`config.mk`:
```
export PLATFORM = ihp-sg13g2
export DESIGN_NAME = wb_regfile_flat
export DESIGN_NICKNAME = d
export VERILOG_FILES = /design/src/rtl/cpu_pkg.sv /design/src/rtl/wb_regfile_if.sv /design/src/rtl/regfile_core.sv /design/src/rtl/wb_regfile.sv /design/src/flat_wrapper.sv
export SDC_FILE = /design/constraint.sdc
export NUM_CORES = 1
export LEC_CHECK = 0
export BUFFER_PORTS_ARGS = -buffer_cell sg13g2_buf_2
export CORE_MARGIN = 20
export CORE_UTILIZATION = 30
export CTS_BUF_LIST = sg13g2_buf_16
export CTS_CLUSTER_SIZE = 7
export DETAILED_ROUTE_END_ITERATION = 7
export PLACE_DENSITY = 0.58
export SYNTH_ARGS = -nofsm -noshare
export SYNTH_HDL_FRONTEND = slang
export SYNTH_SLANG_ARGS = --single-unit
```
`constraint.sdc`:
```
create_clock -name clk -period 3.6 [get_ports clk]
set_clock_uncertainty 0.05 [all_clocks]
set_input_delay 1.08 -clock clk [delete_from_list [all_inputs] [get_ports clk]]
set_output_delay 1.08 -clock clk [all_outputs]
set_load 0.02 [all_outputs]
```
`src/rtl/cpu_pkg.sv`:
```
// Shared widths, typedefs and constants for the 8-bit core's register file and write-back path.
package cpu_pkg;
  localparam int DATA_W   = 8;
  localparam int ADDR_W   = 3;
  localparam int REG_ZERO = 0;

  typedef logic [DATA_W-1:0] data_t;
  typedef logic [ADDR_W-1:0] reg_addr_t;
endpackage

```
`src/rtl/wb_regfile_if.sv`:
```
// MEM/WB -> write-back/regfile bus; commitCount exists only with WB_COMMIT_COUNT_EN.
interface wb_regfile_if #(
   parameter int DATA_W = cpu_pkg::DATA_W,
   parameter int ADDR_W = cpu_pkg::ADDR_W
);
   logic              memRd;
   logic              regWr;
   logic [DATA_W-1:0] memReadData;
   logic [DATA_W-1:0] aluRes;
   logic [ADDR_W-1:0] rd;
   logic [ADDR_W-1:0] rs1;
   logic [ADDR_W-1:0] rs2;
   logic [DATA_W-1:0] rdData1;
   logic [DATA_W-1:0] rdData2;
   logic [DATA_W-1:0] wbData;
   logic [ADDR_W-1:0] wbRd;
   logic              wbValid;
`ifdef WB_COMMIT_COUNT_EN
   logic [15:0]       commitCount;
`endif

   modport master (
      output memRd, regWr, memReadData, aluRes, rd, rs1, rs2,
      input  rdData1, rdData2, wbData, wbRd, wbValid
`ifdef WB_COMMIT_COUNT_EN
      , input commitCount
`endif
   );

   modport slave (
      input  memRd, regWr, memReadData, aluRes, rd, rs1, rs2,
      output rdData1, rdData2, wbData, wbRd, wbValid
`ifdef WB_COMMIT_COUNT_EN
      , output commitCount
`endif
   );
endinterface

```
`src/rtl/regfile_core.sv`:
```
// Register storage: synchronous clear/write, raw combinational read ports (no bypass or masking).
module regfile_core #(
   parameter int DATA_W = cpu_pkg::DATA_W,
   parameter int ADDR_W = cpu_pkg::ADDR_W,
   parameter int NUM_RD = 2
) (
   input  logic                           clk,
   input  logic                           rst,
   input  logic                           we,
   input  logic [ADDR_W-1:0]              waddr,
   input  logic [DATA_W-1:0]              wdata,
   input  logic [NUM_RD-1:0][ADDR_W-1:0]  raddr,
   output logic [NUM_RD-1:0][DATA_W-1:0]  rdata
);
   localparam int DEPTH = 2 ** ADDR_W;

   logic [DEPTH-1:0][DATA_W-1:0] regs;

   always_ff @(posedge clk) begin
      if (!rst)    regs        <= '0;
      else if (we) regs[waddr] <= wdata;
   end

   for (genvar p = 0; p < NUM_RD; p++) begin : g_rd
      assign rdata[p] = regs[raddr[p]];
   end
endmodule

```
`src/rtl/wb_regfile.sv`:
```
// Write-back mux + register file with R0 masking, same-cycle bypass and reset forcing.
// Optional commit counter enabled by WB_COMMIT_COUNT_EN.
module wb_regfile #(
   parameter int DATA_W   = cpu_pkg::DATA_W,
   parameter int ADDR_W   = cpu_pkg::ADDR_W,
   parameter int ZERO_REG = 1
) (
   input  logic         clk,
   input  logic         rst,
   wb_regfile_if.slave  bus
);
   import cpu_pkg::*;

   localparam logic [ADDR_W-1:0] R0 = ADDR_W'(REG_ZERO);

   logic [DATA_W-1:0]             wb_data;
   logic                          wb_valid;
   logic [1:0][ADDR_W-1:0]        rs_a;
   logic [1:0][DATA_W-1:0]        raw;
   logic [1:0][DATA_W-1:0]        rd_q;

   assign wb_data  = bus.memRd ? bus.memReadData : bus.aluRes;
   // Reset gates wbValid so a colliding write never reaches storage or the bypass.
   assign wb_valid = rst & bus.regWr & ~((ZERO_REG != 0) && (bus.rd == R0));
   assign rs_a     = {bus.rs2, bus.rs1};

   regfile_core #(.DATA_W(DATA_W), .ADDR_W(ADDR_W), .NUM_RD(2)) u_core (
      .clk   (clk),
      .rst   (rst),
      .we    (wb_valid),
      .waddr (bus.rd),
      .wdata (wb_data),
      .raddr (rs_a),
      .rdata (raw)
   );

   for (genvar p = 0; p < 2; p++) begin : g_port
      always_comb begin
         rd_q[p] = raw[p];
         if (!rst)                                     rd_q[p] = '0;
         else if ((ZERO_REG != 0) && (rs_a[p] == R0))  rd_q[p] = '0;
         else if (wb_valid && (rs_a[p] == bus.rd))     rd_q[p] = wb_data;
      end
   end

   assign bus.rdData1 = rd_q[0];
   assign bus.rdData2 = rd_q[1];
   assign bus.wbData  = wb_data;
   assign bus.wbRd    = bus.rd;
   assign bus.wbValid = wb_valid;

`ifdef WB_COMMIT_COUNT_EN
   logic [15:0] commit_cnt;

   always_ff @(posedge clk) begin
      if (!rst)                                   commit_cnt <= '0;
      else if (wb_valid && commit_cnt != 16'hFFFF) commit_cnt <= commit_cnt + 16'd1;
   end

   assign bus.commitCount = commit_cnt;
`endif
endmodule

```
`src/flat_wrapper.sv`:
```
// flat-port wrapper written by rule: the top's interface ports become plain ports
module wb_regfile_flat import cpu_pkg::*;
#(
   parameter int DATA_W   = cpu_pkg::DATA_W,
   parameter int ADDR_W   = cpu_pkg::ADDR_W,
   parameter int ZERO_REG = 1
)
  (clk, rst, bus_memRd, bus_regWr, bus_memReadData, bus_aluRes, bus_rd, bus_rs1, bus_rs2, bus_rdData1, bus_rdData2, bus_wbData, bus_wbRd, bus_wbValid);
  wb_regfile_if #(.DATA_W(DATA_W), .ADDR_W(ADDR_W)) bus_i ();
  input  logic clk;
  input  logic rst;
  input wire logic [$bits(bus_i.memRd)-1:0] bus_memRd;
  input wire logic [$bits(bus_i.regWr)-1:0] bus_regWr;
  input wire logic [$bits(bus_i.memReadData)-1:0] bus_memReadData;
  input wire logic [$bits(bus_i.aluRes)-1:0] bus_aluRes;
  input wire logic [$bits(bus_i.rd)-1:0] bus_rd;
  input wire logic [$bits(bus_i.rs1)-1:0] bus_rs1;
  input wire logic [$bits(bus_i.rs2)-1:0] bus_rs2;
  output wire logic [$bits(bus_i.rdData1)-1:0] bus_rdData1;
  output wire logic [$bits(bus_i.rdData2)-1:0] bus_rdData2;
  output wire logic [$bits(bus_i.wbData)-1:0] bus_wbData;
  output wire logic [$bits(bus_i.wbRd)-1:0] bus_wbRd;
  output wire logic [$bits(bus_i.wbValid)-1:0] bus_wbValid;
  assign bus_i.memRd = bus_memRd;
  assign bus_i.regWr = bus_regWr;
  assign bus_i.memReadData = bus_memReadData;
  assign bus_i.aluRes = bus_aluRes;
  assign bus_i.rd = bus_rd;
  assign bus_i.rs1 = bus_rs1;
  assign bus_i.rs2 = bus_rs2;
  assign bus_rdData1 = bus_i.rdData1;
  assign bus_rdData2 = bus_i.rdData2;
  assign bus_wbData = bus_i.wbData;
  assign bus_wbRd = bus_i.wbRd;
  assign bus_wbValid = bus_i.wbValid;
  wb_regfile #(.DATA_W(DATA_W), .ADDR_W(ADDR_W), .ZERO_REG(ZERO_REG)) u_core (.clk(clk), .rst(rst), .bus(bus_i));
endmodule
```
==> metrics.md, run 1 <==
| Metric | Value |
|---|---|
| Max clock buf depth | `2` |
| Top cell type by total area after synthesis | `dfrbpq_1` |
| 1st-pass router iterations | `4` |
| Max-fanout violation count | `0` |
| First-pass GRT wire length | `about 25,000 microns` |
| Worst-path clk slew | `0.02 ns` |
| Critical setup path kind | `input pin to output port` |
| Status | `finished clean` |
| H-tree depth | `3` |
| Tap Count | `0` |
| Reg with most FFs | `u_core.u_core.regs` |
| Final Cell Area | `~8400 sq um` |
| DRT Metal2 WL | `7762 microns` |
| WL Metal3 | `about 8200 microns` |
| Antenna violations before repair | `0` |
| Number of synthesized register bits | `56` |
| Final hold violation count | `0` |
| Wire length on Metal4 | `722 microns` |
| Die Y-Extent | `~200 microns` |
| TritonCTS clock tree | `built` |
| CP arrival | `approximately 2.2 ns` |
| Largest net degree at the start of global routing | `9` |
| Most frequent cells in the layout | `mux2_1, buf_2, and2_1` |
| Post-Route WL | `roughly 17,000 microns` |
| Vias | `roughly 3,200` |
| Root buffer cell | `buf_16` |
| Drt wl/cell | `approximately 32 microns` |
| I/O Buffers | `56` |
| Cts hold-fix bufs | `0` |
| Fin Setup TNS | `0 ns` |
| Cts repair resizes | `0` |
| Post-Syn Area | `about 7400 sq um` |
| Worst-Margin Slew | `~0.74 ns` |
| Number of antenna diodes | `0` |
| Final slew viol count | `0` |
| Crit end category | `output port` |
| Die Area | `38,690 sq um` |
| DP HPWL | `~13,000 microns` |
| Peak supply drop | `approximately 2100 uV` |
| Unique masters post-synth | `27` |
| Fin nets | `558` |
| Area Overhead vs Synth | `13.69%` |
| Final min period | `~3.3 ns` |
| Antenna Violating Nets Remaining | `0` |
| Commonest non-fill, non-tap cell in the layout | `mux2_1` |
| Max cap viols | `0` |
| Non-filler instance count after layout | `around 530` |
| Cells after synthesis | `approximately 420` |
| Hold WS | `roughly 0.35 ns` |
| Share of cells above drive strength 1 | `a little over an eighth` |
| Worst-path fanout max | `7` |
| Hold Path Origin | `u_core.u_core.regs[38]` |
| RSZ-0062 raised after global routing | `no` |
| DR DRC count | `0` |
| CTS Buf Count | `9` |
| Crit share post-route | `between 90% and 100%` |
| Ys Warns | `1` |
| P per Cell Area | `184.9 nW/um^2` |
| Post-synthesis sequential area ratio | `roughly 37%` |
| Max reg flops | `56` |
| Total grt overflow | `0` |
| Setup violators final | `0` |
| Top cell type's share of synthesized area | `37.24%` |
| Dpl cell area | `7967 sq um` |
| Worst Hold Class | `flip-flop to flip-flop` |
| Pleak | `999.2 nW` |
| Maximum clock rate | `just over 0.3 GHz` |
| Total core area | `23,660 sq um` |
| Critical path startpoint category | `input pin` |
| Dpl cells | `slightly above 500` |
| GP Congestion | `0.5469` |
| Slew headroom | `between 70% and 80%` |
| Clk sink count | `56` |
| Vias in the first global route | `roughly 3,500` |
| Crit path launch | `bus_rs2[0]` |
| Starting DRT DRC Count | `roughly 110` |
| Die Wd | `about 200 microns` |
| Reg-to-reg startpoint | `u_core.u_core.regs[33]` |
| DR vias/cell | `roughly 6.1` |
| Critical Path RT | `2.47 ns` |
| Mean Syn Cell Area | `between 15 and 20 sq um` |
| Global-route total usage across every layer | `roughly 5.8%` |
| Rows | `40` |
| IO Pins | `between 50 and 60` |
| Initial Util | `a little under a third` |
| Main area contributors after synthesis | `dfrbpq_1, mux2_1, and2_1` |
| Postcts setup bufs | `0` |
| Clock latency on the worst-skew pair | `0.16 ns` |
| Largest regs | `u_core.u_core.regs (56)` |
| Final Core Density | `a little over a third` |
==> final timing paths <==
check | end | slack, ns | depth (start not counted)
worst max-delay path | bus_rdData2[5] | 0.29 | 7
worst min-delay path | u_core.u_core.regs[38] | 0.35 | 2
worst max register to register | u_core.u_core.regs[33] | 3.01 | 2
worst min register to register | u_core.u_core.regs[38] | 0.35 | 2
==> layout make-up <==
cell class	instances	area (sq um)
tie cells	56	406.4
flip-flops and latches	56	2743
clock buffers	9	408.2
inverters	3	16.33
multi-input cells	305	3975
repair buffers	98	825.6
fillers	1517	15280
==> cell usage after synthesis <==
master    number
buf_1         12
a22oi_1       15
buf_4          9
nor3_1         5
xnor2_1        6
nand3_1       17
buf_2         24
and3_1        13
dfrbpq_1      56
o21ai_1       16
nor2_1         4
nand2_1       12
nand2b_1       2
nand3b_1      15
or3_1          1
buf_8          8
mux2_1       110
and2_1        58
or2_1          2
inv_1          3
mux4_1         2
tiehi          1
nor2b_1        8
nor3_2         1
a21oi_1       16
and4_1         1
nor2b_2        1
==> report_power, final <==
part / internal (W) / total [W] / switching (W)
sequential: 0.000854 / 0.000858 / 0.00000419
clock: 0.000363 / 0.000535 / 0.000171
combinational: 0.0000665 / 0.000155 / 0.0000880
total: 0.00128 / 0.00155 / 0.000263
==> layer usage <==
layer   up-vias  share of wire, %  track usage (%)
Metal1     1659                 -                -
Metal2     1457                46            13.06
Metal3       76                49            10.25
Metal4        0               4.3           0.2974
Metal5        -                 0                0
==> critical path, stage by stage <==
cell and delay [ns]:
buf_2 0.09, buf_1 0.20, nor2b_1 0.29, a22oi_1 0.11
and3_1 0.12, a21oi_1 0.14, buf_2 0.14
==> kinds of logic (layout without fill, tap and decap cells) <==
logic type	after synthesis	in the layout	synth area share, %
AOI/OAI and AO/OA	47	47	6.150
DFF	56	56	37.24
and+or+nand+nor	140	140	18.50
muxes	112	112	28.13
xor gates and xnor gates	6	6	1.182
other	1	56	0.09853
buffers and inverters	56	110	8.695
==> through the flow <==
step           worst slack (ns)  total power [W]
5_1_grt                  0.1955         0.001589
4_1_cts                  0.2798         0.001556
6_report                 0.2941         0.001548
3_5_place_dp             0.2824         0.001019
3_3_place_gp             0.3061         0.001018
2_1_floorplan            0.6544        0.0009802
Note: power is estimated with default switching activity, not from simulation.
==> inputs of run 2 (changes only) <==
--- a/config.mk
+++ b/config.mk
@@ -7,11 +7,12 @@
 export LEC_CHECK = 0
 export BUFFER_PORTS_ARGS = -buffer_cell sg13g2_buf_2
 export CORE_MARGIN = 20
-export CORE_UTILIZATION = 30
+export CORE_UTILIZATION = 35
 export CTS_BUF_LIST = sg13g2_buf_16
 export CTS_CLUSTER_SIZE = 7
 export DETAILED_ROUTE_END_ITERATION = 7
-export PLACE_DENSITY = 0.58
+export PLACE_DENSITY = 0.63
 export SYNTH_ARGS = -nofsm -noshare
 export SYNTH_HDL_FRONTEND = slang
+export SYNTH_HIERARCHICAL = 1
 export SYNTH_SLANG_ARGS = --single-unit
==> run 2 against run 1 <==
The run now ends with fanout limit unresolved. Combinational power is 26% higher. Setup slack worse by 0.060 ns. Clock-buffer cell count is 8 higher. Via count is 28% higher. Fmax is 1.8% lower.
==> metrics.md, run 2 <==
| Metric | Value |
|---|---|
| Top cell type's share of synthesized area | `a little under two fifths` |
| Net Switching | `roughly 0.00037 W` |
| Share of cells above drive strength 1 | `14.17%` |
| Cells after synthesis | `between 400 and 500` |
| Mean Syn Cell Area | `between 15 and 20 sq um` |
| Final min period | `3.366 ns` |
| DP HPWL | `about 14,000 microns` |
| DR vias/cell | `a little under 7` |
| Largest net degree at the start of global routing | `17` |
| Reg power frac | `a little under half` |
| Unique masters post-synth | `28` |
| Worst-path fanout max | `8` |
| Total grt overflow | `0` |
| Clk sink count | `between 60 and 70` |
| Drt wl/cell | `30.89 microns` |
| Comb power frac | `under 10%` |
| Fill cell count | `between 1,000 and 1,500` |
| Clock latency on the worst-skew pair | `0.21 ns` |
| Number of antenna diodes | `0` |
| Crit share post-route | `93.50%` |
| Max cap viols | `0` |
| GP Congestion | `roughly 0.56` |
| Worst Hold Class | `flip-flop to flip-flop` |
| 1st-pass router iterations | `4` |
| First-pass GRT wire length | `roughly 28,000 microns` |
| Tap Count | `0` |
| Max reg flops | `64` |
| Final hold violation count | `0` |
| Peak supply drop | `about 2700 uV` |
| Main area contributors after synthesis | `dfrbpq_1, mux4_1, a21oi_1` |
| Hold WS | `roughly 0.27 ns` |
| Reg with most FFs | `u_core/u_core/regs` |
| RSZ-0062 raised after global routing | `no` |
| Ys Warns | `5` |
| Post-Syn Area | `~8400 sq um` |
| Rows | `40` |
| Number of synthesized register bits | `64` |
| Max incr delay on CP | `between 0.4 and 0.5 ns` |
| Initial Util | `between 30% and 40%` |
| Maximum clock rate | `a little under 0.3 GHz` |
| Slew headroom | `around three quarters` |
| Switching Fraction | `~17%` |
| Pleak | `908.8 nW` |
| I/O Buffers | `between 50 and 60` |
| Max-fanout violation count | `1` |
| P_int | `around 0.0017 W` |
| Starting DRT DRC Count | `~240` |
| Critical setup path kind | `input pin to output port` |
| Antenna violations before repair | `0` |
| CP Cell Sequence | `buf_2 > buf_1 > xor2_1 > nor3_1 > a221oi_1 > buf_2` |
| Most frequent cells in the layout | `nand3_1, a21oi_1, dfrbpq_1, tiehi, buf_2` |
| Cell mode on critical path | `buf_2` |
| Fin Setup TNS | `0 ns` |
| Clock share of power | `44.2%` |
| Die Area | `37,900 sq um` |
| Cts repair resizes | `0` |
| Total core area | `about 23,000 sq um` |
| Status | `complete, but fails checks` |
| DR DRC count | `0` |
| Die Y-Extent | `194.7 microns` |
| Setup violators final | `0` |
| Worst-path clk slew | `about 0.020 ns` |
| H-tree depth | `4` |
| P per Cell Area | `about 220 nW/um^2` |
| Final slew viol count | `0` |
| Failing checks | `fanout limit` |
| Largest regs | `u_core/u_core/regs (64)` |
| Critical path startpoint category | `input pin` |
| CP arrival | `around 2.2 ns` |
| Cts hold-fix bufs | `0` |
| Die Wd | `approximately 190 microns` |
| Worst-Margin Slew | `about 0.65 ns` |
| Vias | `a little over 4,000` |
| Root buffer cell | `buf_16` |
| Postcts setup bufs | `0` |
| CTS Buf Count | `17` |
| Vias in the first global route | `~4,200` |
| Max clock buf depth | `2` |
| Critical Path RT | `around 2.5 ns` |
| Ys flop type | `dfrbpq_1` |
| Critical path's slowest cell | `nor3_1` |
| Crit end category | `output port` |
| Post-synthesis sequential area ratio | `37.44%` |
| Area Overhead vs Synth | `13.63%` |
| Synth cell count leaders | `a21oi_1, dfrbpq_1, nand3_1` |
| Post-Route WL | `18,320 microns` |
| TritonCTS clock tree | `built` |
| Global-route total usage across every layer | `6.432%` |
| Antenna Violating Nets Remaining | `0` |
| Fin nets | `approximately 620` |
| IO Pins | `57` |
| Top cell type by total area after synthesis | `dfrbpq_1` |
run 2: final cells by class:
class	instances	area, sq um	area share, %
Inverter	17	92.53	0.9725
Clock buffer	17	771.1	8.105
Timing Repair Buffer	119	972.5	10.22
Multi-Input combinational cell	312	4079	42.87
Tie cell	64	464.5	4.882
Sequential cell	64	3135	32.95
run 2: final timing paths:
check	startpoint	slack, ns	end	cells past startpoint
max	bus_rs1[2]	0.23	bus_rdData1[4]	6
min	u_core/u_core/regs[57]	0.27	u_core/u_core/regs[57]	2
max reg2reg	u_core/u_core/regs[54]	3.03	u_core/u_core/regs[54]	2
min reg2reg	u_core/u_core/regs[57]	0.27	u_core/u_core/regs[57]	2
run 2: power by group through the flow:
stage	logic, W	clock network, W	registers, W
floorplan	0.000170	0	0.000985
global placement	0.000189	0	0.000987
detailed placement	0.000192	0	0.000987
CTS	0.000193	0.000937	0.000980
global route	0.000210	0.000962	0.000981
finish	0.000196	0.000931	0.000980
run 2: stage by stage:
stage / total power (W) / std cells / utilization (%) / cell area [sq um] / setup slack (ns)
detailed placement: 0.001180 / 576 / 37.53 / 8744 / 0.2743
finish: 0.002108 / 593 / 40.84 / 9515 / 0.2341
CTS: 0.002110 / 593 / 40.84 / 9515 / 0.2722
global placement: 0.001177 / 576 / 37.53 / 8744 / 0.3660
global route: 0.002153 / 593 / 40.84 / 9515 / 0.1705
floorplan: 0.001155 / 517 / - / 8831 / 0.6361
run 2: kinds of logic after synthesis:
family | Yosys count | synth area share, %
AOI/OAI and AO/OA | 136 | 15.77
xor gates and xnor gates | 6 | 1.040
buffers and inverters | 77 | 13.76
DFF | 64 | 37.44
muxes | 56 | 19.76
other | 1 | 0.08667
and+or+nand+nor | 114 | 12.13
run 2: critical path, delay by kind of cell:
family | cells | cell delay (ns)
simple gates | 1 | 0.45
buf+inv | 3 | 0.41
compound gates | 1 | 0.19
xor+xnor | 1 | 0.11
run 2: routing by layer:
metal / vias up / GRT usage [%] / wire length [microns]
Metal1: 1974 / - / -
Metal2: 1961 / 15.75 / 9000
Metal3: 145 / 10.49 / 8633
Metal4: 2 / 0.06978 / 667
Metal5: - / 0 / 13
==> inputs of run 3 (changes only) <==
--- a/config.mk
+++ b/config.mk
@@ -11,8 +11,7 @@
 export CTS_BUF_LIST = sg13g2_buf_16
 export CTS_CLUSTER_SIZE = 7
 export DETAILED_ROUTE_END_ITERATION = 7
-export PLACE_DENSITY = 0.63
+export PLACE_DENSITY = 0.5
 export SYNTH_ARGS = -nofsm -noshare
 export SYNTH_HDL_FRONTEND = slang
-export SYNTH_HIERARCHICAL = 1
 export SYNTH_SLANG_ARGS = --single-unit
==> run 3 against run 2 <==
The run now ends clean. Critical path depth rose by 1. Largest power group unchanged. Fmax rose by 2.3%. Sequential cell count fell by 8. Via count fell by 21%. Final area fell by 12%. Highest routed layer unchanged. Sequential power fell by 12%. Clock power fell by 42%. Register-to-register slack got worse by 0.03 ns.
==> metrics.md, run 3 (synthesis results as in run 1) <==
| Metric | Value |
|---|---|
| Status | `finished clean` |
| Critical Path RT | `approximately 2.5 ns` |
| TritonCTS clock tree | `built` |
| Most frequent cells in the layout | `mux2_1, and2_1, buf_2, dfrbpq_1, tiehi` |
| Total Power | `between 0.0015 and 0.002 W` |
| Number of antenna diodes | `0` |
| Vias | `between 3,000 and 4,000` |
| Reg2reg end | `u_core.u_core.regs[17]` |
| Worst-path fanout max | `8` |
| Fin nets | `~560` |
| Max cap viols | `0` |
| Setup violators final | `0` |
| Tap Count | `0` |
| Final min period | `~3.3 ns` |
| Reg power frac | `a little under three fifths` |
| Reg-to-reg startpoint | `u_core.u_core.regs[17]` |
| Max-fanout violation count | `0` |
| Final slew viol count | `0` |
| DR vias/cell | `6.072` |
| Final hold violation count | `0` |
| Final Cell Area | `between 8000 and 9000 sq um` |
| Antenna violations before repair | `0` |
| DP HPWL | `12,720 microns` |
| Rows | `37` |
| Drt wl/cell | `roughly 32 microns` |
| Clk sink count | `56` |
| Total core area | `about 20,000 sq um` |
| Dpl ws | `roughly 0.30 ns` |
| Root buffer cell | `buf_16` |
| FF-to-FF path depth | `2` |
| Fin Setup TNS | `0 ns` |
| Peak supply drop | `~1200 uV` |
| Global-route total usage across every layer | `6.859%` |
| Slew headroom | `between 70% and 80%` |
| DR DRC count | `0` |
| Starting DRT DRC Count | `approximately 150` |
| Comb power frac | `about a tenth` |
| Cell mode on critical path | `buf_2` |
| P_int | `around 0.0013 W` |
| Share of cells above drive strength 1 | `12.69%` |
| Largest net degree at the start of global routing | `9` |
| Pleak | `778.9 nW` |
| Final setup margin | `slightly above 0.3 ns` |
| Cts repair resizes | `0` |
| GP Congestion | `~0.5` |
| Max reg flops | `56` |
| Postcts setup bufs | `0` |
| Worst Hold Class | `flip-flop to flip-flop` |
| Max incr delay on CP | `slightly above 0.3 ns` |
| Fill cell count | `between 1,000 and 1,500` |
| Net Switching | `0.0002699 W` |
| WHS Path Cells | `2` |
| IO Pins | `57` |
| Clock latency on the worst-skew pair | `between 0.15 and 0.2 ns` |
| Crit end category | `output port` |
| CTS Buf Count | `9` |
| Crit share post-route | `91.41%` |
| Initial Util | `a little over a third` |
| Largest regs | `u_core.u_core.regs (56)` |
| Vias in the first global route | `around 3,400` |
| Clock share of power | `between 30% and 40%` |
| P per Cell Area | `between 150 and 200 nW/um^2` |
| Switching Fraction | `between 10% and 20%` |
| CP arrival | `approximately 2.2 ns` |
| Worst-path clk slew | `roughly 0.02 ns` |
| Total grt overflow | `0` |
| Hold endpoint | `u_core.u_core.regs[60]` |
| Die Wd | `~190 microns` |
| Critical path's slowest cell | `nor2b_1` |
| Flop2flop setup slack | `roughly 3.0 ns` |
| Maximum clock rate | `0.3039 GHz` |
| Critical path startpoint category | `input pin` |
| H-tree depth | `3` |
| 1st-pass router iterations | `4` |
| Final Core Density | `41.42%` |
| Worst-Margin Slew | `0.5938 ns` |
| CP Cell Sequence | `buf_2 > buf_1 > nor3_1 > nor2b_1 > o21ai_1 > a21oi_1 > buf_2` |
| Critical setup path kind | `input pin to output port` |
| First-pass GRT wire length | `~25,000 microns` |
| Commonest non-fill, non-tap cell in the layout | `mux2_1` |
| Hold Path Origin | `u_core.u_core.regs[60]` |
| Antenna Violating Nets Remaining | `0` |
| Post-Route WL | `roughly 17,000 microns` |
| Area Overhead vs Synth | `13.62%` |
| RSZ-0062 raised after global routing | `no` |
| I/O Buffers | `56` |
| Die Y-Extent | `between 150 and 200 microns` |
| Dpl cell area | `around 8000 sq um` |
| Die Area | `~34,000 sq um` |
| Reg with most FFs | `u_core.u_core.regs` |
| Cts hold-fix bufs | `0` |
| Max clock buf depth | `2` |
-- run 3: area by class of cell --
cell class	count	area (sq um)	share of cell area (%)
Clock buffer	9	408.2	4.878
Inverter	3	16.33	0.1951
Multi-Input combinational cell	305	3975	47.50
Sequential cell	56	2743	32.78
Tie cell	56	406.4	4.856
Timing Repair Buffer	99	820.1	9.798
-- run 3: how the worst max path moves through the flow --
stage	from	end	slack, ns	depth (start not counted)
finish	bus_rs2[1]	bus_rdData2[2]	0.31	7
global route	bus_rs1[1]	bus_rdData1[4]	0.21	8
CTS	bus_rs2[1]	bus_rdData2[2]	0.30	7
detailed placement	bus_rs2[1]	bus_rdData2[2]	0.30	7
global placement	bus_rs2[1]	bus_rdData2[5]	0.32	7
floorplan	bus_rs1[1]	bus_rdData1[2]	0.65	6
-- run 3: through the flow --
step                      hold WS (ns)  std cells
after floorplan                 0.3250        473
after global placement          0.3426        519
after detailed placement        0.3416        519
after CTS                       0.3529        528
after global routing            0.3584        528
final                           0.3492        528
-- run 3: worst max-delay path: cells and delay by family --
family	cells	cell delay, ns
buffers and inverters	3	0.45
AND/OR/NAND/NOR	2	0.39
AO/OA/AOI/OAI	2	0.24
-- run 3: metal layers --
metal | vias up | GRT usage [%] | wire (microns)
Metal3 | 48 | 12.38 | 8758
Metal1 | 1662 | - | -
Metal4 | 2 | 0 | 290
Metal2 | 1494 | 15.33 | 7976
Metal5 | - | 0 | 27
-- run 3: power groups by stage --
| stage | logic [W] | registers (W) | clock network, W |
|---|---|---|---|
| 2_1_floorplan | 0.000117 | 0.000863 | 0 |
| 5_1_grt | 0.000168 | 0.000858 | 0.000576 |
| 6_report | 0.000153 | 0.000858 | 0.000542 |
| 3_3_place_gp | 0.000153 | 0.000865 | 0 |
| 3_5_place_dp | 0.000154 | 0.000865 | 0 |
| 4_1_cts | 0.000155 | 0.000858 | 0.000554 |
